The PDK used here is IHP SG13G2 with a modified .lib file: the timing, capacitance and power values were changed, while the .lef, .gds and wire RC files are unchanged. All results below are for the modified .lib, and differ from what the original PDK gives.

$ cat config.mk
export PLATFORM = ihp-sg13g2
export DESIGN_NAME = fifo_uart_tx
export DESIGN_NICKNAME = d
export VERILOG_FILES = /design/src/rtl/fifo_uart_tx.sv
export SDC_FILE = /design/constraint.sdc
export NUM_CORES = 1
export LEC_CHECK = 0
export ABC_AREA = 1
export BUFFER_PORTS_ARGS = -buffer_cell sg13g2_buf_2
export CAP_MARGIN = 20
export CELL_PAD_IN_SITES_DETAIL_PLACEMENT = 0
export CELL_PAD_IN_SITES_GLOBAL_PLACEMENT = 1
export CORE_MARGIN = 18
export CORE_UTILIZATION = 46
export CTS_CLUSTER_SIZE = 7
export DETAILED_ROUTE_END_ITERATION = 6
export LIB_FILES = /design/modified/sg13g2_stdcell_typ_1p20V_25C.lib
export PLACE_DENSITY = 0.92
export SETUP_SLACK_MARGIN = 0.05
export SYNTH_ARGS = -nofsm -noshare
export SYNTH_HDL_FRONTEND = slang
export SYNTH_SLANG_ARGS = --single-unit
$ cat constraint.sdc
create_clock -name clk -period 2.9 [get_ports clk]
set_input_delay 0.29 -clock clk [delete_from_list [all_inputs] [get_ports clk]]
set_output_delay 0.29 -clock clk [all_outputs]
set_load 0.005 [all_outputs]
$ cat src/rtl/fifo_uart_tx.sv
// Drains a normal-mode FIFO one byte at a time and sends each byte as 8N1 UART, LSB first.
// Flags the end of each CR LF terminated frame and keeps a running count of bytes sent.
module fifo_uart_tx #(
    parameter int CLK_FREQ = 50_000_000,
    parameter int BAUD     = 115200
) (
    input  logic        clk,
    input  logic        reset,
    input  logic        enable,
    input  logic        empty,
    input  logic [7:0]  q,
    output logic        rdreq,
    output logic        tx,
    output logic        busy,
    output logic        frame_done,
    output logic [15:0] byte_cnt
);
    localparam int BAUD_DIV = CLK_FREQ / BAUD;
    localparam int TW       = (BAUD_DIV > 1) ? $clog2(BAUD_DIV) : 1;

    typedef enum logic [2:0] {IDLE, READ, LATCH, START, DATA, STOP} state_t;

    state_t        state;
    logic [TW-1:0] timer;
    logic [2:0]    bit_idx;
    logic [7:0]    shift;
    logic [7:0]    cur_byte;
    logic [7:0]    prev_byte;
    logic          bit_end;

    assign bit_end = (timer == TW'(BAUD_DIV - 1));

    always_ff @(posedge clk or posedge reset) begin
        if (reset) begin
            state      <= IDLE;
            timer      <= '0;
            bit_idx    <= '0;
            shift      <= '0;
            cur_byte   <= '0;
            prev_byte  <= '0;
            rdreq      <= 1'b0;
            tx         <= 1'b1;
            busy       <= 1'b0;
            frame_done <= 1'b0;
            byte_cnt   <= '0;
        end else begin
            rdreq      <= 1'b0;
            frame_done <= 1'b0;
            case (state)
                IDLE: begin
                    tx <= 1'b1;
                    if (enable && !empty) begin
                        state <= READ;
                        rdreq <= 1'b1;
                        busy  <= 1'b1;
                    end
                end
                READ: state <= LATCH;
                // q is valid now, one cycle after the read request
                LATCH: begin
                    shift    <= q;
                    cur_byte <= q;
                    timer    <= '0;
                    tx       <= 1'b0;
                    state    <= START;
                end
                START: begin
                    if (bit_end) begin
                        timer   <= '0;
                        bit_idx <= '0;
                        tx      <= shift[0];
                        state   <= DATA;
                    end else begin
                        timer <= timer + 1'b1;
                    end
                end
                DATA: begin
                    if (bit_end) begin
                        timer <= '0;
                        if (bit_idx == 3'd7) begin
                            tx    <= 1'b1;
                            state <= STOP;
                        end else begin
                            bit_idx <= bit_idx + 1'b1;
                            shift   <= {1'b0, shift[7:1]};
                            tx      <= shift[1];
                        end
                    end else begin
                        timer <= timer + 1'b1;
                    end
                end
                STOP: begin
                    if (bit_end) begin
                        timer      <= '0;
                        state      <= IDLE;
                        busy       <= 1'b0;
                        byte_cnt   <= byte_cnt + 1'b1;
                        prev_byte  <= cur_byte;
                        frame_done <= (cur_byte == 8'h0A) && (prev_byte == 8'h0D);
                    end else begin
                        timer <= timer + 1'b1;
                    end
                end
                default: begin
                    state <= IDLE;
                    busy  <= 1'b0;
                    tx    <= 1'b1;
                end
            endcase
        end
    end
endmodule

$ cat ihp-sg13g2_excerpts/config.mk
# From ihp-sg13g2/config.mk (excerpt)
# A value set with ?= is a default, which the design's own settings replace.
export DONT_USE_CELLS += \
sg13g2_lgcp_1 \
sg13g2_sighold \
sg13g2_slgcp_1 \
sg13g2_dfrbp_2
export IO_PLACER_V ?= Metal2
export IO_PLACER_H ?= Metal3
export MIN_ROUTING_LAYER    ?= Metal2
export MAX_ROUTING_LAYER    ?= Metal5
$ cat ihp-sg13g2_excerpts/tech.lef
# From ihp-sg13g2/lef/sg13g2_tech.lef (excerpt)
LAYER Metal2
  TYPE ROUTING ;
  DIRECTION VERTICAL ;
  PITCH 0.48 ;
  WIDTH 0.20 ;
END Metal2
LAYER Metal3
  TYPE ROUTING ;
  DIRECTION HORIZONTAL ;
  PITCH 0.42 ;
  WIDTH 0.20 ;
END Metal3
LAYER Metal4
  TYPE ROUTING ;
  DIRECTION VERTICAL ;
  PITCH 0.48 ;
  WIDTH 0.20 ;
END Metal4
LAYER Metal5
  TYPE ROUTING ;
  DIRECTION HORIZONTAL ;
  PITCH 0.42 ;
  WIDTH 0.20 ;
END Metal5
# From ihp-sg13g2/lef/sg13g2_stdcell.lef (excerpt)
SITE CoreSite
  CLASS CORE ;
  SIZE 0.48 BY 3.78 ;
END CoreSite
$ cat ihp-sg13g2_excerpts/setRC.tcl
# From ihp-sg13g2/setRC.tcl (excerpt)
# Resistance in kohm and capacitance in pF, per um of wire. Final timing uses extracted values instead.
set_layer_rc -layer Metal2 -resistance 2.53519E-03 -capacitance 1.69121E-04
set_layer_rc -layer Metal3 -resistance 1.54329E-03 -capacitance 1.82832E-04
set_layer_rc -layer Metal4 -resistance 6.31424E-04 -capacitance 1.66454E-04
set_layer_rc -layer Metal5 -resistance 6.84051E-04 -capacitance 8.57431E-05
set_wire_rc -signal -resistance 2.07259E-03 -capacitance 1.73072E-04
set_wire_rc -clock -resistance 2.48603E-03 -capacitance 1.44812E-04
$ cat ihp-sg13g2_excerpts/modified/cells.lib
/* Modified .lib (not the original IHP SG13G2 values) */
/* An excerpt, not the whole library; the values are the modified ones that the flow read. It holds,
   for a selection of cell families, the type with the most total area after synthesis of the first
   run. It also covers part of the worst setup path after layout of the first run. Some of that
   path's arcs have their delay table, with only the index points near the path's slews and loads.
   Where several tables fit an arc's edges, the slowest sets its delay; tables that set no delay on
   this path are left out. The other tables are samples, cut to their first index points. Other
   cells, attributes and tables are omitted. */
/* /design/modified/sg13g2_stdcell_typ_1p20V_25C.lib (modified) */
library (sg13g2_stdcell_typ_1p20V_25C) {
  delay_model : table_lookup;
  capacitive_load_unit (1,pf);
  leakage_power_unit : "1pW";
  time_unit : "1ns";
  voltage_unit : "1V";
  nom_voltage : 1.2;
  power_lut_template (POWER_7x7ds1) {
    variable_1 : input_transition_time;
    variable_2 : total_output_net_capacitance;
  }
  lu_table_template (TIMING_DELAY_7x7ds1) {
    variable_1 : input_net_transition;
    variable_2 : total_output_net_capacitance;
  }
  power_lut_template (passive_POWER_7x1ds1) {
    variable_1 : input_transition_time;
  }
  cell (sg13g2_a21oi_1) {
    area : 9.072;
    cell_leakage_power : 107.608;
    pin (Y) {
      direction : "output";
      function : "!((A1*A2)+B1)";
      max_capacitance : 0.3;
    }
    pin (A1) {
      direction : "input";
      capacitance : 0.00235086;
    }
    pin (A2) {
      direction : "input";
      capacitance : 0.0023786;
    }
    pin (B1) {
      direction : "input";
      capacitance : 0.00224507;
    }
  }
  cell (sg13g2_a21oi_2) {
    area : 14.5152;
    pin (Y) {
      direction : "output";
      function : "!((A1*A2)+B1)";
      max_capacitance : 0.6;
      timing () {
        related_pin : "A1";
        timing_sense : negative_unate;
        timing_type : combinational;
        cell_rise (TIMING_DELAY_7x7ds1) {
          index_1 ("0.174, 0.3294");
          index_2 ("0.001, 0.0468");
          values ( \
            "0.0946827, 0.280865", \
            "0.112323, 0.337131" \
          );
        }
      }
    }
    pin (A1) {
      direction : "input";
      capacitance : 0.00453417;
    }
    pin (A2) {
      direction : "input";
      capacitance : 0.00474262;
    }
    pin (B1) {
      direction : "input";
      capacitance : 0.00439929;
    }
  }
  cell (sg13g2_and3_1) {
    area : 12.7008;
    cell_leakage_power : 142.262;
    pin (X) {
      direction : "output";
      function : "(A*B*C)";
      max_capacitance : 0.3;
      timing () {
        related_pin : "A";
        timing_sense : positive_unate;
        timing_type : combinational;
        cell_rise (TIMING_DELAY_7x7ds1) {
          index_1 ("0.0186, 0.0966");
          index_2 ("0.001, 0.0234");
          values ( \
            "0.105183, 0.193644", \
            "0.142389, 0.231447" \
          );
        }
      }
    }
    pin (A) {
      direction : "input";
      capacitance : 0.00200322;
    }
    pin (B) {
      direction : "input";
      capacitance : 0.00198638;
    }
    pin (C) {
      direction : "input";
      capacitance : 0.00199276;
    }
  }
  cell (sg13g2_buf_1) {
    area : 7.2576;
    pin (X) {
      direction : "output";
      function : "A";
      max_capacitance : 0.3;
      timing () {
        related_pin : "A";
        timing_sense : positive_unate;
        timing_type : combinational;
        cell_rise (TIMING_DELAY_7x7ds1) {
          index_1 ("0.0186, 0.0966, 0.174");
          index_2 ("0.001, 0.0234, 0.039");
          values ( \
            "0.0651082, 0.151063, 0.208147", \
            "0.108696, 0.195489, 0.252666", \
            "0.135962, 0.22372, 0.280789" \
          );
        }
      }
    }
    pin (A) {
      direction : "input";
      capacitance : 0.00217285;
    }
  }
  cell (sg13g2_buf_2) {
    area : 9.072;
    cell_leakage_power : 188.807;
    pin (X) {
      direction : "output";
      function : "A";
      max_capacitance : 0.6;
    }
    pin (A) {
      direction : "input";
      capacitance : 0.00251449;
    }
  }
  cell (sg13g2_dfrbpq_1) {
    area : 48.9888;
    cell_leakage_power : 592.199;
    pin (Q) {
      direction : "output";
      function : "IQ";
      max_capacitance : 0.3;
      timing () {
        related_pin : "CLK";
        timing_sense : non_unate;
        timing_type : rising_edge;
        cell_rise (TIMING_DELAY_7x7ds1) {
          index_1 ("0.0186, 0.0966");
          index_2 ("0.001, 0.0234, 0.039, 0.0648");
          values ( \
            "0.225089, 0.319041, 0.381416, 0.484908", \
            "0.279192, 0.373971, 0.436513, 0.53949" \
          );
        }
      }
    }
    pin (CLK) {
      direction : "input";
      capacitance : 0.00232653;
      internal_power () {
        rise_power (passive_POWER_7x1ds1) {
          index_1 ("0.0186, 0.0966, 0.174");
          values ( \
            "0.012041, 0.0116199, 0.0116487" \
          );
        }
      }
    }
    pin (D) {
      direction : "input";
      capacitance : 0.00119248;
    }
    pin (RESET_B) {
      direction : "input";
      capacitance : 0.00427279;
    }
    ff (IQ,IQN) {
      clear : "RESET_B'";
      clocked_on : "CLK";
      next_state : "D";
    }
  }
  cell (sg13g2_inv_1) {
    area : 5.4432;
    cell_leakage_power : 85.6844;
    pin (Y) {
      direction : "output";
      function : "!(A)";
      max_capacitance : 0.3;
      timing () {
        related_pin : "A";
        timing_sense : negative_unate;
        timing_type : combinational;
        cell_fall (TIMING_DELAY_7x7ds1) {
          index_1 ("0.174, 0.3294, 0.6408");
          index_2 ("0.001, 0.0234, 0.039");
          values ( \
            "0.0826672, 0.249108, 0.321722", \
            "0.104908, 0.332658, 0.426331", \
            "0.135409, 0.456071, 0.582994" \
          );
        }
      }
    }
    pin (A) {
      direction : "input";
      capacitance : 0.00335492;
    }
  }
  cell (sg13g2_mux2_1) {
    area : 18.144;
    cell_leakage_power : 342.411;
    pin (X) {
      direction : "output";
      function : "(!S*A0)+(S*A1)";
      max_capacitance : 0.3;
      timing () {
        related_pin : "A0";
        timing_sense : positive_unate;
        timing_type : combinational;
        cell_rise (TIMING_DELAY_7x7ds1) {
          index_1 ("0.0186, 0.0966, 0.174");
          index_2 ("0.001, 0.0234, 0.039");
          values ( \
            "0.115088, 0.217964, 0.282628", \
            "0.166823, 0.270183, 0.334988", \
            "0.202027, 0.306689, 0.371702" \
          );
        }
      }
    }
    pin (A0) {
      direction : "input";
      capacitance : 0.00325324;
    }
    pin (A1) {
      direction : "input";
      capacitance : 0.00337499;
    }
    pin (S) {
      direction : "input";
      capacitance : 0.00590886;
    }
  }
  cell (sg13g2_nand2_1) {
    area : 7.2576;
    cell_leakage_power : 144.617;
    pin (Y) {
      direction : "output";
      function : "!(A*B)";
      max_capacitance : 0.3;
      timing () {
        related_pin : "A";
        timing_sense : negative_unate;
        timing_type : combinational;
        cell_fall (TIMING_DELAY_7x7ds1) {
          index_1 ("0.0186, 0.0966, 0.174, 0.3294");
          index_2 ("0.001, 0.0234");
          values ( \
            "0.0419075, 0.172557", \
            "0.0735744, 0.230183", \
            "0.0914241, 0.279665", \
            "0.115834, 0.357445" \
          );
        }
      }
      internal_power () {
        related_pin : "B";
        rise_power (POWER_7x7ds1) {
          index_1 ("0.0186, 0.0966");
          index_2 ("0.001, 0.0234, 0.039");
          values ( \
            "0.00197569, 0.00212513, 0.00210013", \
            "0.00182118, 0.00198725, 0.00199251" \
          );
        }
      }
    }
    pin (A) {
      direction : "input";
      capacitance : 0.00274163;
    }
    pin (B) {
      direction : "input";
      capacitance : 0.00282921;
    }
  }
  cell (sg13g2_nor2_1) {
    area : 7.2576;
    cell_leakage_power : 141.799;
    pin (Y) {
      direction : "output";
      function : "!(A+B)";
      max_capacitance : 0.3;
    }
    pin (A) {
      direction : "input";
      capacitance : 0.00246295;
    }
    pin (B) {
      direction : "input";
      capacitance : 0.00236444;
    }
  }
  cell (sg13g2_nor3_2) {
    area : 16.3296;
    pin (Y) {
      direction : "output";
      function : "!(A+B+C)";
      max_capacitance : 0.6;
      timing () {
        related_pin : "C";
        timing_sense : negative_unate;
        timing_type : combinational;
        cell_rise (TIMING_DELAY_7x7ds1) {
          index_1 ("0.0186, 0.0966, 0.174");
          index_2 ("0.001, 0.0468, 0.078");
          values ( \
            "0.0740766, 0.405642, 0.625214", \
            "0.111244, 0.452542, 0.673262", \
            "0.134066, 0.501517, 0.722146" \
          );
        }
      }
    }
    pin (A) {
      direction : "input";
      capacitance : 0.00466535;
    }
    pin (B) {
      direction : "input";
      capacitance : 0.00465896;
    }
    pin (C) {
      direction : "input";
      capacitance : 0.0045132;
    }
  }
  cell (sg13g2_o21ai_1) {
    area : 9.072;
    cell_leakage_power : 214.022;
    pin (Y) {
      direction : "output";
      function : "!((A1+A2)*B1)";
      max_capacitance : 0.3;
      timing () {
        related_pin : "B1";
        timing_sense : negative_unate;
        timing_type : combinational;
        when : "(!A1 * A2)";
        cell_rise (TIMING_DELAY_7x7ds1) {
          index_1 ("0.0186, 0.0966, 0.174");
          index_2 ("0.001, 0.0234");
          values ( \
            "0.0322399, 0.127751", \
            "0.0614902, 0.181125", \
            "0.0768901, 0.225643" \
          );
        }
      }
      internal_power () {
        related_pin : "B1";
        rise_power (POWER_7x7ds1) {
          index_1 ("0.0186, 0.0966");
          index_2 ("0.001, 0.0234, 0.039");
          values ( \
            "0.00243386, 0.00317192, 0.00316097", \
            "0.00221345, 0.00283272, 0.00288872" \
          );
        }
      }
    }
    pin (A1) {
      direction : "input";
      capacitance : 0.00364127;
    }
    pin (A2) {
      direction : "input";
      capacitance : 0.00360785;
    }
    pin (B1) {
      direction : "input";
      capacitance : 0.0034664;
    }
  }
  cell (sg13g2_xnor2_1) {
    area : 14.5152;
    cell_leakage_power : 319.418;
    pin (Y) {
      direction : "output";
      function : "!(A^B)";
      max_capacitance : 0.3;
      timing () {
        related_pin : "A";
        timing_sense : non_unate;
        timing_type : combinational;
        cell_rise (TIMING_DELAY_7x7ds1) {
          index_1 ("0.0186, 0.0966, 0.174");
          index_2 ("0.001, 0.0234");
          values ( \
            "0.0522203, 0.178958", \
            "0.0786603, 0.20984", \
            "0.0950853, 0.236512" \
          );
        }
      }
    }
    pin (A) {
      direction : "input";
      capacitance : 0.00618397;
    }
    pin (B) {
      direction : "input";
      capacitance : 0.00559714;
    }
  }
}
Results with the modified .lib:
# ---- Yosys cells after proc, flatten, opt, wreduce, memory -nomap -nowiden
# Cells that the tools add are included.
dict set report classes {
  mux 25
  n_addsub 3
  n_reduce_logical 16
  bitwise 2
  n_eq_ne 15
}
# cell n
set ops {}
lappend ops {{two-way mux 3 bit} 7}
lappend ops {{one-hot mux 3 bit (6 select lines)} 1}
lappend ops {{one-hot mux 9 bit (2 select lines)} 1}
lappend ops {{adder 16 x 1 -> 16 bit (second input constant)} 1}
lappend ops {{== test 8 x 4 -> 1 bit (second input constant)} 2}
lappend ops {{two-way mux 8 bit} 2}
lappend ops {{one-hot mux 8 bit (2 select lines)} 1}
lappend ops {{!= test 2 bit (second input constant)} 6}
lappend ops {{adder 9 x 1 -> 9 bit (second input constant)} 1}
lappend ops {{== test 3 bit (second input constant)} 3}
lappend ops {{== test 9 bit (second input constant)} 1}
lappend ops {{two-way mux 1 bit} 9}
lappend ops {{two-way mux 9 bit} 1}
lappend ops {{AND reduction 3 bit} 3}
lappend ops {{== test 3 x 2 -> 1 bit (second input constant)} 2}
lappend ops {{one-hot mux 3 bit (2 select lines)} 1}
lappend ops {{nonzero test 2 bit} 3}
lappend ops {{AND reduction 5 bit} 1}
lappend ops {{one-hot mux 1 bit (4 select lines)} 1}
lappend ops {{AND reduction 4 bit} 1}
lappend ops {{OR reduction 4 bit} 1}
lappend ops {{adder 3 x 1 -> 3 bit (second input constant)} 1}
lappend ops {{== test 3 x 1 -> 1 bit (second input constant)} 1}
lappend ops {{zero test 3 bit} 1}
lappend ops {{7 further kinds} 9}
dict set report totals {
  input_bits 12
  out_inout_bits 20
  register_bits 59
  word_cells 72
}

# ---- Depth between registers and ports, before layout
# Gate-level depths: netlist of the first run.
dict set report logic_depth {
  word_depth 4
  depth_mapped 9
}

# ---- Worst setup path after synthesis of the first run
# Ideal clock, no wire load.
dict set report synth_timing {
  path_kind {register -> register}
  from {register state[1]}
  to {register shift[0]}
  required_time_ps 2711
  stages_incl_launch_ff 9
  setup_slack_ps 1364
  path_buffers 2
  setup_ps 189
  arrival_time_ps 1348
  path_cell_list {dfrbpq_1 -> inv_2 -> nor3_2 -> buf_2 -> a21oi_1 -> a21oi_2 -> buf_4 -> nand2_1 -> o21ai_1}
}
dict set report synth_between {
  elab_chain_cells 3
  word_cells_on_any_way 7
  classes_between {eq/ne: 4; mux: 1; reduce/logical: 2}
}
# element line
set synth_lines {}
lappend synth_lines {{start: declaration} 23} ;# state_t state;
lappend synth_lines {{start signal: assignment} 35} ;# state <= IDLE;
lappend synth_lines {{start signal: assignment} 53} ;# state <= READ;
lappend synth_lines {{start signal: assignment} 58} ;# READ: state <= LATCH;
lappend synth_lines {{== test 3 bit or == test 3 x 2 -> 1 bit (tied branches)} 49} ;# case (state)
lappend synth_lines {{!= test 2 bit (no source line) or nonzero test 2 bit (tied branches)} -}
lappend synth_lines {{AND reduction 3 bit (no source line)} -}
lappend synth_lines {{end signal: assignment} 61} ;# shift <= q;
lappend synth_lines {{end signal: assignment} 85} ;# shift <= {1'b0, shift[7:1]};
lappend synth_lines {{end: declaration} 26} ;# logic [7:0] shift;
# Several ways; a longest one is shown, not always the timed one.
# A chain may end at the register's enable or synchronous reset.

# ---- Worst setup path in the final report of the first run
dict set report layout_timing {
  from {register state[1]}
  to {register shift[3]}
}
# The elaborated chain is that of the path after synthesis.

# ---- The excerpt's cells in the synthesized netlist of the first run
# lib_cell n area_um2
set synth_cell_usage {}
lappend synth_cell_usage {dfrbpq_1 59 2890.3}
lappend synth_cell_usage {nand2_1 62 450.0}
lappend synth_cell_usage {o21ai_1 40 362.9}
lappend synth_cell_usage {inv_1 41 223.2}
lappend synth_cell_usage {a21oi_1 23 208.7}
lappend synth_cell_usage {nor2_1 16 116.1}
lappend synth_cell_usage {xnor2_1 7 101.6}
lappend synth_cell_usage {nor3_2 5 81.6}
lappend synth_cell_usage {buf_2 4 36.3}
lappend synth_cell_usage {mux2_1 2 36.3}
lappend synth_cell_usage {and3_1 2 25.4}
lappend synth_cell_usage {a21oi_2 1 14.5}
lappend synth_cell_usage {buf_1 2 14.5}
lappend synth_cell_usage {{types not in the excerpt (15)} 60 618.7}
lappend synth_cell_usage {total 324 5180.1}

# ---- Worst setup path after layout of the first run, arc by arc
# Extracted parasitics: loads include the wires, and delays are computed at the effective capacitance, not at the whole load.
dict set report layout_launch {
  path_kind {register -> register}
  launch_clk_at_ns 0.4370
}
# lib_cell pins edges input_wire_delay_ns input_transition_ns load_pF cell_delay_ns t_out_ns
set layout_path_arcs {}
lappend layout_path_arcs {dfrbpq_1 {CLK -> Q} {rise -> rise} 0.0000 0.0418 0.0254 0.3433 0.7803}
lappend layout_path_arcs {inv_2 {A -> Y} {rise -> fall} 0.0002 0.1569 0.0109 0.1037 0.8842}
lappend layout_path_arcs {nor3_2 {C -> Y} {fall -> rise} 0.0001 0.0717 0.0338 0.3416 1.2258}
lappend layout_path_arcs {inv_1 {A -> Y} {rise -> fall} 0.0004 0.3918 0.0241 0.3615 1.5877}
lappend layout_path_arcs {a21oi_2 {A1 -> Y} {fall -> rise} 0.0002 0.2541 0.0207 0.1922 1.7802}
lappend layout_path_arcs {buf_1 {A -> X} {rise -> rise} 0.0003 0.1638 0.0300 0.2438 2.0243}
lappend layout_path_arcs {nand2_1 {A -> Y} {rise -> fall} 0.0002 0.1684 0.0039 0.1144 2.1389}
lappend layout_path_arcs {o21ai_1 {B1 -> Y} {fall -> rise} 0.0000 0.0847 0.0041 0.0733 2.2122}
dict set report layout_path_end {
  arrival_time_ns 2.2122
  required_time_ns 3.1380
  setup_slack_ns 0.9258
}

Results with the modified .lib:
==> results.md, run 1 <==
- Setup repair after global routing left no endpoint under its margin.
- Clock tree synthesis found a total of 59 sinks.
- The final period utilization is 68.1%.
- The fraction of power consumed by sequential logic is 56.4%.
- Setup slack closes at 926 ps.
- The global router's overall resource usage is 5.92%.
- The startpoint identified for the worst hold timing path is q[2].
- The count of inserted antenna diode cells is 0.
- Of the total power, the share spent switching nets is 11.2%.
- Tracing the worst setup path back leads to its startpoint at state[1].
- The path type of the worst min-delay path is in -> reg.
- In this run the worst path has a maximum fanout of 8.
- Headroom to the max-slew limit came out at 83.0%.
- The mapped netlist covers 5180 sq um.
- The clock insertion delay at the later pin of the skew report is 440 ps.
- The number of hold violations in the final report was 0.
- Derived from the worst setup path, the maximum achievable clock frequency is 507 MHz.
- For this block, the via count after detailed routing is 2273.
- Prior to clock tree synthesis, the placed netlist has a worst setup slack of 928 ps.
- The cell-internal power is 0.00187 W.
- The category of cells accounting for the largest share of critical-path delay is buffers and inverters.
- The critical path required time is 3140 ps.
- The sequential fraction of the synthesis area is 55.8%.
- The die height is 142 um.
- The slew at the pin closest to its max-slew limit is 425 ps.
- Across the run, the number of max-cap violations was 0.
- The length of the first detailed-routing pass in iterations is 4.
- The post-route antenna net violation count is 0.
- The arrival time at the worst endpoint is 2210 ps.
- The max-fanout violation count is 1.
- The congestion estimate from routability-driven global placement came to 0.470.
- The checks that failed: fanout limit.
- On the final layout, the worst clock skew is 3.55 ps.
- The root cell of the clock tree is sg13g2_buf_4.
- The flop and latch count out of synthesis is 59.
- Once the floorplan was initialized, standard cells occupied 48.1% of the core.
- After routing, the total negative slack on setup checks comes to 0 ps.
- The critical path buffer and inverter count is 3.
- The worst vdd rail ir drop is 4.20 mV.
- For this run, design rule violations remaining after detail routing come to 0.
- Tap insertion was completed with 0 tapcells.
- Traced cell by cell, the critical path runs through inv_2, nor3_2, inv_1, a21oi_2, buf_1, nand2_1, o21ai_1.
- The final cell count without fillers is 390.
- In this run, the number of DRC markers left after iteration 0 of detailed routing was 119.
- The number of global-route vias before repair is 2336.
- In this run, post-CTS repair resized a total of 0 instances.
- Entering global routing, the biggest net connects 17 pins.
- The startpoint-to-endpoint class of the critical path is reg -> reg.
- The half-perimeter wire length after detailed placement is 6.03 mm.
- The final cell area excluding filler cells is 5970 sq um.
- The fraction of power consumed by combinational cells is 1.7%.
- Relative to the synthesized area, the layout overhead comes to 15.3%.
- The top-level I/O count is 32.
- The region available for standard cell placement spans 10800 sq um.
- TritonCTS built the clock tree.
- When the netlist entered floorplanning its net count stood at 336.
- The post-placement cell area is 5530 sq um.
- The power share of the clock group is 41.9%.
- For this run the aggregate overflow at the end of global routing stands at 0.
- The die is 142 um wide.
- The number of antenna violations at the first check in global routing is 0.
- Buffers inserted during clock tree synthesis total 17.
- In this run the deepest clock path goes through 2 buffers.
- The power per standard cell area is 354 nW/um^2.
- The ratio of routed vias to standard cells is 5.83.
- Input and output buffers added on the ports amount to 31.
- In this run the static leakage power is 395 nW.
- The peak per-stage delay on the critical path is 360 ps.
- The startpoint of the lowest-slack register-to-register path is state[1].
- The synthesis warning total is 1.
- The wire length of the first global-routing pass is 13.3 mm.
- The count of mapped cells out of synthesis is 324.
- The power after layout is 0.00211 W.
- STA classifies the critical path startpoint as a flip-flop.
- The count of distinct cell types in the synthesized netlist is 28.
- The number of H-tree levels is 4.
- The count of hold-fix buffers inserted at cts is 0.
- STA classifies the critical path endpoint as a flip-flop.
- Dividing the detail-routed wire length by the instance count gives 20.4 um.
- The slowest stage of the critical path belongs to the cell sg13g2_inv_1.
- Clock-pin slew was measured on the worst setup and hold paths at 40 ps.
- After synthesis, the mean cell area works out to 16.0 sq um.
- The flow ran to the end, but the final reports show violations.
- The total wire length is 7.97 mm.
- The analysis attributes to net switching a power of 0.000237 W.
- The fraction of layout instances using a drive strength above 1 is 17.7%.
- The count of endpoints failing setup in the final report is 0.
- The cell row count is 27.
- In the final design database the tool counted 399 nets.
- The number of placed cells counting well taps is 368.
- The number of max-slew violations in the final report is 0.
- The post-CTS setup repair buffer count is 0.
- The die area is 20200 sq um.
- The smallest clock period supported by the final layout is computed as 1970 ps.
[final cells by class]
cell class	instances	area (sq um)
fill	610	4810
sequential	59	2890
multi-input combinational	213	1970
clock buffer	22	437
timing repair buffer	52	434
inverter	44	245
[state kept, by name, indices dropped and copies added (netlist names)]
register and count:
cur_byte 8, prev_byte 8, byte_cnt 16, state 3, timer 9, busy 1
bit_idx 3, tx 1, frame_done 1, rdreq 1, shift 8
[synthesized netlist by cell type]
cell type	count	area [sq um]
sg13g2_a21o_1	1	12.7
sg13g2_a21oi_1	23	209
sg13g2_a21oi_2	1	14.5
sg13g2_a22oi_1	1	10.8
sg13g2_and2_1	2	18.1
sg13g2_and3_1	2	25.4
sg13g2_buf_1	2	14.5
sg13g2_buf_2	4	36.3
sg13g2_buf_4	2	29.0
sg13g2_dfrbpq_1	59	2890
sg13g2_inv_1	41	223
sg13g2_inv_2	3	21.8
sg13g2_mux2_1	2	36.3
sg13g2_nand2_1	62	450
sg13g2_nand2_2	4	43.5
sg13g2_nand2b_1	3	27.2
sg13g2_nand3_1	18	163
sg13g2_nand3b_1	1	12.7
sg13g2_nand4_1	5	54.4
sg13g2_nor2_1	16	116
sg13g2_nor2_2	3	32.7
sg13g2_nor2b_1	2	18.1
sg13g2_nor3_1	6	54.4
sg13g2_nor3_2	5	81.6
sg13g2_nor4_1	3	32.7
sg13g2_o21ai_1	40	363
sg13g2_xnor2_1	7	102
sg13g2_xor2_1	6	87.1
[cells in the final DEF (no fill, tap or decap), drive strengths merged, types with 6 or more instances in the layout]
master / synthesis / final
xnor2: 7 / 7
buf: 8 / 74
a21oi: 24 / 24
nor2: 19 / 19
nand2: 66 / 66
nand3: 18 / 18
nor3: 11 / 11
dfrbpq: 59 / 59
o21ai: 40 / 40
inv: 44 / 44
xor2: 6 / 6
[power groups by stage]
stage | sequential (W) | clock [W] | combinational, W
floorplan | 0.00121 | 0 | 0.0000185
global placement | 0.00121 | 0 | 0.0000353
detailed placement | 0.00121 | 0 | 0.0000359
CTS | 0.00119 | 0.000901 | 0.0000364
global route | 0.00119 | 0.000939 | 0.0000402
finish | 0.00119 | 0.000884 | 0.0000355
[logic make-up after synthesis]
family | Yosys count | synth area share, %
and+or+nand+nor | 132 | 21.8
AOI/OAI and AO/OA | 66 | 11.8
DFF | 59 | 55.8
buffers and inverters | 52 | 6.27
xor gates and xnor gates | 13 | 3.64
muxes | 2 | 0.701
[stage by stage]
stage	util (%)	hold WS, ps
2_1_floorplan	-	354
3_3_place_gp	51.3	369
3_5_place_dp	51.3	381
4_1_cts	55.4	77.9
5_1_grt	55.4	71.7
6_report	55.4	92.3
[path summary, 6_finish.rpt]
kind / to / slack (ps) / depth (start not counted)
setup / recovery: shift[3] / 930 / 7
hold / removal: cur_byte[2] / 90 / 3
setup reg to reg: shift[3] / 930 / 7
hold reg to reg: byte_cnt[15] / 390 / 1
max in group asynchronous: timer[2] / 1720 / 5
min in group asynchronous: prev_byte[7] / 350 / 2
[worst register-to-register path: stages, from the launching register on]
cell,delay (ps)
sg13g2_dfrbpq_1,340
sg13g2_inv_2,100
sg13g2_nor3_2,340
sg13g2_inv_1,360
sg13g2_a21oi_2,190
sg13g2_buf_1,240
sg13g2_nand2_1,110
sg13g2_o21ai_1,70
[metal layers]
metal,global-route usage [%],wire length [um],vias up
Metal2,14.6,4170,994
Metal3,9.54,3630,39
Metal5,0,0,-
Metal4,0.116,176,0
Metal1,-,-,1240
Note: power is estimated with default switching activity, not from simulation.
==> run 2: changes to the inputs <==
==> constraint.sdc (replaced) <==
create_clock -name clk -period 1.9 [get_ports clk]
set_input_delay 0.19 -clock clk [delete_from_list [all_inputs] [get_ports clk]]
set_output_delay 0.19 -clock clk [all_outputs]
set_load 0.005 [all_outputs]
Results with the modified .lib:
==> run 2 against run 1 <==
- the run still ends with fanout limit unresolved
- sequential cell count stayed put
- sequential share of layout area fell by 2.5 points
- worst hold slack got worse by 66 ps
- sequential power rose by 53%
- combinational power grew 87%
- power increased by 53%
- critical path depth up 1
- cell count is 8.2% higher
- largest power group unchanged
==> results.md, run 2 (synthesized netlist as in run 1, its figures left out) <==
- Violated checks: fanout limit (unchanged).
- The number of placed cells counting well taps was 376 (was 368).
- The register-to-register path setup slack is 170 ps (was 930 ps).
- The post-route antenna net violation count is 0 (unchanged).
- The slew at the pin closest to its max-slew limit came to 342 ps (was 425 ps).
- The post-layout minimum cycle time was 1730 ps (was 1970 ps).
- The final worst clock skew came to 4.32 ps (was 3.55 ps).
- The number of antenna violations at the first check in global routing came to 0 (unchanged).
- The number of H-tree levels was 4 (unchanged).
- The highest net fanout along the worst path is 8 (unchanged).
- Crit path cell chain: inv_1, nand3_1, nand2_2, nor2_2, nand2_1, buf_2, a21oi_1, nor2_1 (was inv_2, nor3_2, inv_1, a21oi_2, buf_1, nand2_1, o21ai_1).
- The count of inserted antenna diode cells is 0 (unchanged).
- Most used cells in the layout excluding fill and tap cells: sg13g2_nand2_1, sg13g2_dfrbpq_1, sg13g2_buf_2 (was sg13g2_nand2_1, sg13g2_dfrbpq_1, sg13g2_inv_1).
- The length of the first detailed-routing pass in iterations was 4 (unchanged).
- The number of nets at the end of the flow came to 431 (was 399).
- The critical path required time came to 2180 ps (was 3140 ps).
- The critical path buffer and inverter count was 2 (was 3).
- The startpoint of the lowest-slack register-to-register path is state[2] (was state[1]).
- The most common cell after layout, fill and taps aside is sg13g2_nand2_1 (unchanged).
- The final cell count without fillers was 422 (was 390).
- The maximum clock path buffer count was 2 (unchanged).
- The relative slew slack is 86.4% (was 83.0%).
- RSZ-0062 raised after global routing: false (unchanged).
- The number of sinks driven by the clock tree came to 59 (unchanged).
- The ratio of routed vias to standard cells came to 5.80 (was 5.83).
- The wire length of the first global-routing pass is 14.2 mm (was 13.3 mm).
- The clock insertion delay at the later pin of the skew report is 450 ps (was 440 ps).
- The register bank with the most flops is byte_cnt (unchanged).
- The arrival time at the worst endpoint is 2000 ps (was 2210 ps).
- The final period utilization is 91.0% (was 68.1%).
- The layout overhead on the synthesized area is 21.8% (was 15.3%).
- The clock input transition at the sequential cells of the worst setup and hold paths came to 40 ps (about the same).
- The root cell of the clock tree is sg13g2_buf_4 (unchanged).
- The number of hold violations in the final report was 0 (unchanged).
- The terminus of the critical flop-to-flop path is timer[1] (was shift[3]).
- The placeable core area is 10800 sq um (unchanged).
- The CTS tree is built (unchanged).
- The routed length per placed instance was 21.0 um (was 20.4 um).
- The peak per-stage delay on the critical path is 390 ps (was 360 ps).
- The hold path endpoint is cur_byte[7] (was cur_byte[2]).
- The power per standard cell area was 513 nW/um^2 (was 354 nW/um^2).
- The total wire length came to 8.87 mm (was 7.97 mm).
- The global router's overall resource usage is 6.37% (was 5.92%).
- The die area came to 20200 sq um (unchanged).
- The hold path startpoint was q[7] (was q[2]).
- The kind of end point of the critical path is a flip-flop (unchanged).
- The starting density of the core is 48.1% (unchanged).
- The half-perimeter wire length after detailed placement is 6.31 mm (was 6.03 mm).
- The width of the chip is 142 um (unchanged).
- The worst vdd rail ir drop was 15.8 mV (was 4.20 mV).
- The cell depth of the worst hold path is 3 (unchanged).
- The fraction of layout instances using a drive strength above 1 was 20.6% (was 17.7%).
- The number of max-slew violations in the final report is 0 (unchanged).
- The inserted tap cell count came to 0 (unchanged).
- The startpoint-to-endpoint class of the critical path is reg -> reg (unchanged).
- The global routing Metal4 resource utilization is 0.0929% (was 0.116%).
- The count of endpoints failing setup in the final report is 0 (unchanged).
- The category of cells accounting for the largest share of critical-path delay is simple AND/OR/NAND/NOR gates (was buffers and inverters).
- The path type of the worst min-delay path was in -> reg (unchanged).
- Registers with the most flip-flops: byte_cnt: 16 flops, timer: 9 flops (unchanged).
- The remaining global-route overflow is 0 (unchanged).
- The critical-path cell with the highest stage delay is sg13g2_dfrbpq_1 (was sg13g2_inv_1).
- The max-fanout violation count is 1 (unchanged).
- The number of input and output port buffers inserted is 31 (unchanged).
- The pin count of the biggest net entering global routing is 17 (unchanged).
- The final-layout setup total negative slack is 0 ps (unchanged).
- The busiest layer in global routing is Metal2 (unchanged).
- The top-level I/O count is 32 (unchanged).
- Run status: complete, but fails checks (unchanged).
- The number of global-route vias before repair came to 2398 (was 2336).
- The number of flip-flops under the largest register name is 16 (unchanged).
- The number of max-cap violations is 0 (unchanged).
- The CTS buffer count is 17 (unchanged).
- The cell row count was 27 (unchanged).
- The die height was 142 um (unchanged).
- The Metal3 track demand over resource was 9.27% (was 9.54%).
- The overall via count from detail_route is 2446 (was 2273).
- The reported leakage power was 378 nW (was 395 nW).
- The initial detailed-routing violation count came to 131 (was 119).
- The final routed DRC violation total is 0 (unchanged).
- The Metal2 layer usage reported by global route is 17.0% (was 14.6%).
- The last weighted congestion value of the routability-driven placer is 0.480 (was 0.470).
- The type of origin of the critical path is a flip-flop (unchanged).
- The achievable clock frequency was 579 MHz (was 507 MHz).
- The worst-case reg-to-reg path depth is 8 (was 7).
## run 2: changes by cell type in the layout (fill, tap and decap cells not counted), sizes merged
cell and delta:
buf +26, dlygate4sd3 +6
## run 2: per-layer routing
| metal | wire, um | up-vias | share of wire, % |
|---|---|---|---|
| Metal5 | 0 | - | 0 |
| Metal4 | 335 | 0 | 3.8 |
| Metal3 | 3650 | 68 | 41 |
| Metal2 | 4890 | 1069 | 55 |
| Metal1 | - | 1309 | - |
## run 2: per-stage QoR
step	hold slack, ps	cell area [sq um]	setup WS, ps	util, %	total power, W
2_1_floorplan	331	5180	364	-	0.00187
3_3_place_gp	367	5610	141	52.1	0.00190
3_5_place_dp	380	5610	93.4	52.1	0.00190
4_1_cts	14.1	6150	69.5	57.0	0.00325
5_1_grt	7.96	6310	7.49	58.5	0.00333
6_report	26.5	6310	172	58.5	0.00324
## run 2: what timing repair did
| action | 4_1_cts | 5_1_grt |
|---|---|---|
| pin swaps | 1 | 7 |
| setup buffers | 0 | 18 |
| gates resized for setup | 0 | 10 |
| setup endpoints to repair | 1 | 32 |
| endpoints found under the hold margin | 6 | 0 |
| hold buffers | 6 | 0 |
| gates cloned | 0 | 0 |
## run 2: worst max path at each step
stage | startpoint | to | slack (ps) | cells past startpoint
CTS | timer[0] | byte_cnt[14] | 70 | 7
global route | timer[5] | state[0] | 7 | 7
global placement | state[1] | byte_cnt[14] | 140 | 8
floorplan | state[1] | shift[0] | 360 | 8
finish | state[2] | timer[1] | 170 | 8
detailed placement | state[1] | byte_cnt[14] | 90 | 8
## run 2: worst min-delay path: stages
cell            delay [ps]
sg13g2_buf_2            70
sg13g2_nand2_1          80
sg13g2_o21ai_1          70
## run 2: cell type report
class,count,area (sq um)
multi-input cells,213,1980
repair buffers,84,744
flip-flops and latches,59,2900
inverters,44,247
clock buffers,22,437
fillers,582,4470
## run 2: power breakdown
part	switching (W)	internal [W]
logic	0.0000311	0.0000353
clock network	0.000327	0.00102
registers	0.00000420	0.00181
==> run 3: changes to the inputs <==
--- a/config.mk
+++ b/config.mk
@@ -14,6 +14,7 @@
 export CORE_UTILIZATION = 46
 export CTS_CLUSTER_SIZE = 7
 export DETAILED_ROUTE_END_ITERATION = 6
+export GPL_TIMING_DRIVEN = 0
 export LIB_FILES = /design/modified/sg13g2_stdcell_typ_1p20V_25C.lib
 export PLACE_DENSITY = 0.92
 export SETUP_SLACK_MARGIN = 0.05
Results with the modified .lib:
==> run 3 against run 2 <==
- the run still ends with fanout limit unresolved
- worst hold slack got worse by 16 ps
- power about the same
- sequential power is essentially flat
- maximum frequency down 3.3%
- first-iteration DRC count increased by 20%
- sequential cell count stayed put
- critical path depth did not move
- clock-buffer cell count is the same
- global-route usage is 0.091 points higher
- critical path type unchanged
- largest power group unchanged
- highest routed layer unchanged
==> results.md, run 3 (synthesized netlist as in run 1, its figures left out) <==
- The type of origin of the critical path is a flip-flop (unchanged).
- The number of H-tree levels came to 4 (unchanged).
- The final period utilization is 94.0% (was 91.0%).
- The number of max-slew violations in the final report is 0 (unchanged).
- The number of placed cells counting well taps is 374 (was 376).
- The length of the first detailed-routing pass in iterations was 4 (unchanged).
- The width of the chip is 142 um (unchanged).
- The starting density of the core is 48.1% (unchanged).
- The count of endpoints failing setup in the final report came to 0 (unchanged).
- The clock input transition at the sequential cells of the worst setup and hold paths was 40 ps (about the same).
- The power per standard cell area is 504 nW/um^2 (was 513 nW/um^2).
- The initial detailed-routing violation count is 157 (was 131).
- The number of filler cells placed in the layout is 588 (was 582).
- The number of input and output port buffers inserted is 31 (unchanged).
- The critical path buffer and inverter count is 4 (was 2).
- Most used cells in the layout excluding fill and tap cells: sg13g2_nand2_1, sg13g2_dfrbpq_1, sg13g2_buf_2 (unchanged).
- The final cell count without fillers is 424 (was 422).
- The routed length per placed instance is 22.1 um (was 21.0 um).
- The pin count of the biggest net entering global routing is 17 (unchanged).
- The kind of end point of the critical path is a flip-flop (unchanged).
- The minimum setup slack in the final design is 113 ps (was 172 ps).
- The ratio of routed vias to standard cells was 5.86 (was 5.80).
- The reported leakage power is 371 nW (was 378 nW).
- The total wire length is 9.38 mm (was 8.87 mm).
- The final worst clock skew is 5.95 ps (was 4.32 ps).
- The CTS tree is built (unchanged).
- The most common cell after layout, fill and taps aside is sg13g2_nand2_1 (unchanged).
- The number of hold violations in the final report is 0 (unchanged).
- The slew at the pin closest to its max-slew limit was 340 ps (was 342 ps).
- The register bank with the most flops is byte_cnt (unchanged).
- The half-perimeter wire length after detailed placement is 6.67 mm (was 6.31 mm).
- The die height is 142 um (unchanged).
- The max-fanout violation count is 1 (unchanged).
- The top-level I/O count is 32 (unchanged).
- The cell row count came to 27 (unchanged).
- Violated checks: fanout limit (unchanged).
- The number of antenna violations at the first check in global routing was 0 (unchanged).
- The count of inserted antenna diode cells is 0 (unchanged).
- The fraction of power consumed by sequential logic is 56.2% (about the same).
- The layout overhead on the synthesized area is 23.9% (was 21.8%).
- The number of flip-flops under the largest register name came to 16 (unchanged).
- The remaining global-route overflow is 0 (unchanged).
- The peak per-stage delay on the critical path came to 290 ps (was 390 ps).
- The number of nets at the end of the flow was 433 (was 431).
- The placeable core area is 10800 sq um (unchanged).
- The worst vdd rail ir drop is 14.5 mV (was 15.8 mV).
- The reported net switching power is 0.000368 W (was 0.000362 W).
- Registers with the most flip-flops: byte_cnt: 16 flops, timer: 9 flops (unchanged).
- The number of sinks driven by the clock tree is 59 (unchanged).
- The overall via count from detail_route came to 2483 (was 2446).
- Crit path cell chain: inv_4, nand2b_1, nor3_2, nand3_1, buf_2, buf_2, buf_8, nor4_2 (was inv_1, nand3_1, nand2_2, nor2_2, nand2_1, buf_2, a21oi_1, nor2_1).
- The clock insertion delay at the later pin of the skew report is 440 ps (was 450 ps).
- The path type of the worst min-delay path is in -> reg (unchanged).
- The die area is 20200 sq um (unchanged).
- The wire length of the first global-routing pass is 14.5 mm (was 14.2 mm).
- The global router's overall resource usage is 6.46% (was 6.37%).
- Run status: complete, but fails checks (unchanged).
- The worst setup slack before clock tree synthesis is -375 ps (was 93.4 ps).
- The fraction of power consumed by combinational cells is 2.0% (was 2.1%).
- The register-to-register path setup slack is 110 ps (was 170 ps).
- The critical path required time is 2100 ps (was 2180 ps).
- The cell-internal power is 0.00287 W (about the same).
- The fraction of layout instances using a drive strength above 1 is 23.8% (was 20.6%).
- The arrival time at the worst endpoint is 1990 ps (was 2000 ps).
- The cell that appears most often on the critical path is sg13g2_buf_2.
- The number of global-route vias before repair is 2429 (was 2398).
- The switching share of total power is 11.4% (was 11.2%).
- The post-route antenna net violation count is 0 (unchanged).
- The post-layout minimum cycle time is 1790 ps (was 1730 ps).
- The achievable clock frequency is 560 MHz (was 579 MHz).
- The inserted tap cell count is 0 (unchanged).
- The highest net fanout along the worst path is 8 (unchanged).
- The power share of the clock group is 41.8% (was 41.7%).
- The relative slew slack is 86.4% (about the same).
- The maximum clock path buffer count is 2 (unchanged).
- The category of cells accounting for the largest share of critical-path delay is simple AND/OR/NAND/NOR gates (unchanged).
- The root cell of the clock tree is sg13g2_buf_4 (unchanged).
- RSZ-0062 raised after global routing: true (was false).
- The number of max-cap violations is 0 (unchanged).
- The CTS buffer count was 17 (unchanged).
- The final routed DRC violation total came to 0 (unchanged).
- The last weighted congestion value of the routability-driven placer is 0.482 (was 0.480).
- The startpoint-to-endpoint class of the critical path is reg -> reg (unchanged).
- The critical-path cell with the highest stage delay is sg13g2_dfrbpq_2 (was sg13g2_dfrbpq_1).
==> run 3: tightest hold or removal path, cell delays in order <==
cell	delay, ps
sg13g2_buf_2	90
sg13g2_nand2_1	60
sg13g2_o21ai_1	50
==> run 3: per-layer routing <==
layer / vias to the layer above / global-route usage [%] / wire length (um)
Metal1: 1304 / - / -
Metal2: 1111 / 16.2 / 5040
Metal3: 68 / 10.3 / 3920
Metal4: 0 / 0 / 408
Metal5: - / 0 / 0
==> run 3: stage by stage <==
stage | total power, W | setup TNS, ps | hold WS (ps) | utilization (%) | cell area [sq um]
global placement | 0.00189 | 0 | 368 | 50.7 | 5460
floorplan | 0.00187 | 0 | 331 | - | 5180
global route | 0.00333 | -4.49 | 0.299 | 59.5 | 6420
finish | 0.00324 | 0 | 10.4 | 59.5 | 6420
CTS | 0.00326 | 0 | 0.458 | 57.8 | 6230
detailed placement | 0.00190 | -4290 | 377 | 52.0 | 5600
==> run 3: final cells by class <==
type	instances	area (sq um)	area share, %
buffer	8	88.9	1.39
clock buffer	22	437	6.82
inverter	44	252	3.93
multi-input combinational	213	2010	31.3
sequential	59	2900	45.2
timing repair buffer	78	726	11.3
==> run 3: timing repair <==
action,in CTS,in global routing
hold buffers,5,0
hold endpoints to repair,5,0
pin swaps,4,8
resized for setup,12,20
setup endpoints to repair,35,44
setup buffers,9,14
==> run 3: path summary, 6_finish.rpt <==
kind	start	endpoint	cells past startpoint
hold / removal	q[5]	cur_byte[5]	3
hold reg to reg	byte_cnt[15]	byte_cnt[15]	1
setup / recovery	timer[6]	frame_done	8
min in group asynchronous	reset	byte_cnt[8]	3
setup reg to reg	timer[6]	frame_done	8
max in group asynchronous	reset	prev_byte[2]	5
==> run 3: power by group through the flow <==
stage,clock [W],combinational [W],sequential (W)
after global routing,0.00144,0.0000718,0.00182
final,0.00135,0.0000646,0.00182
after detailed placement,0,0.0000557,0.00184
after CTS,0.00137,0.0000653,0.00182
after global placement,0,0.0000477,0.00184
after floorplan,0,0.0000283,0.00184
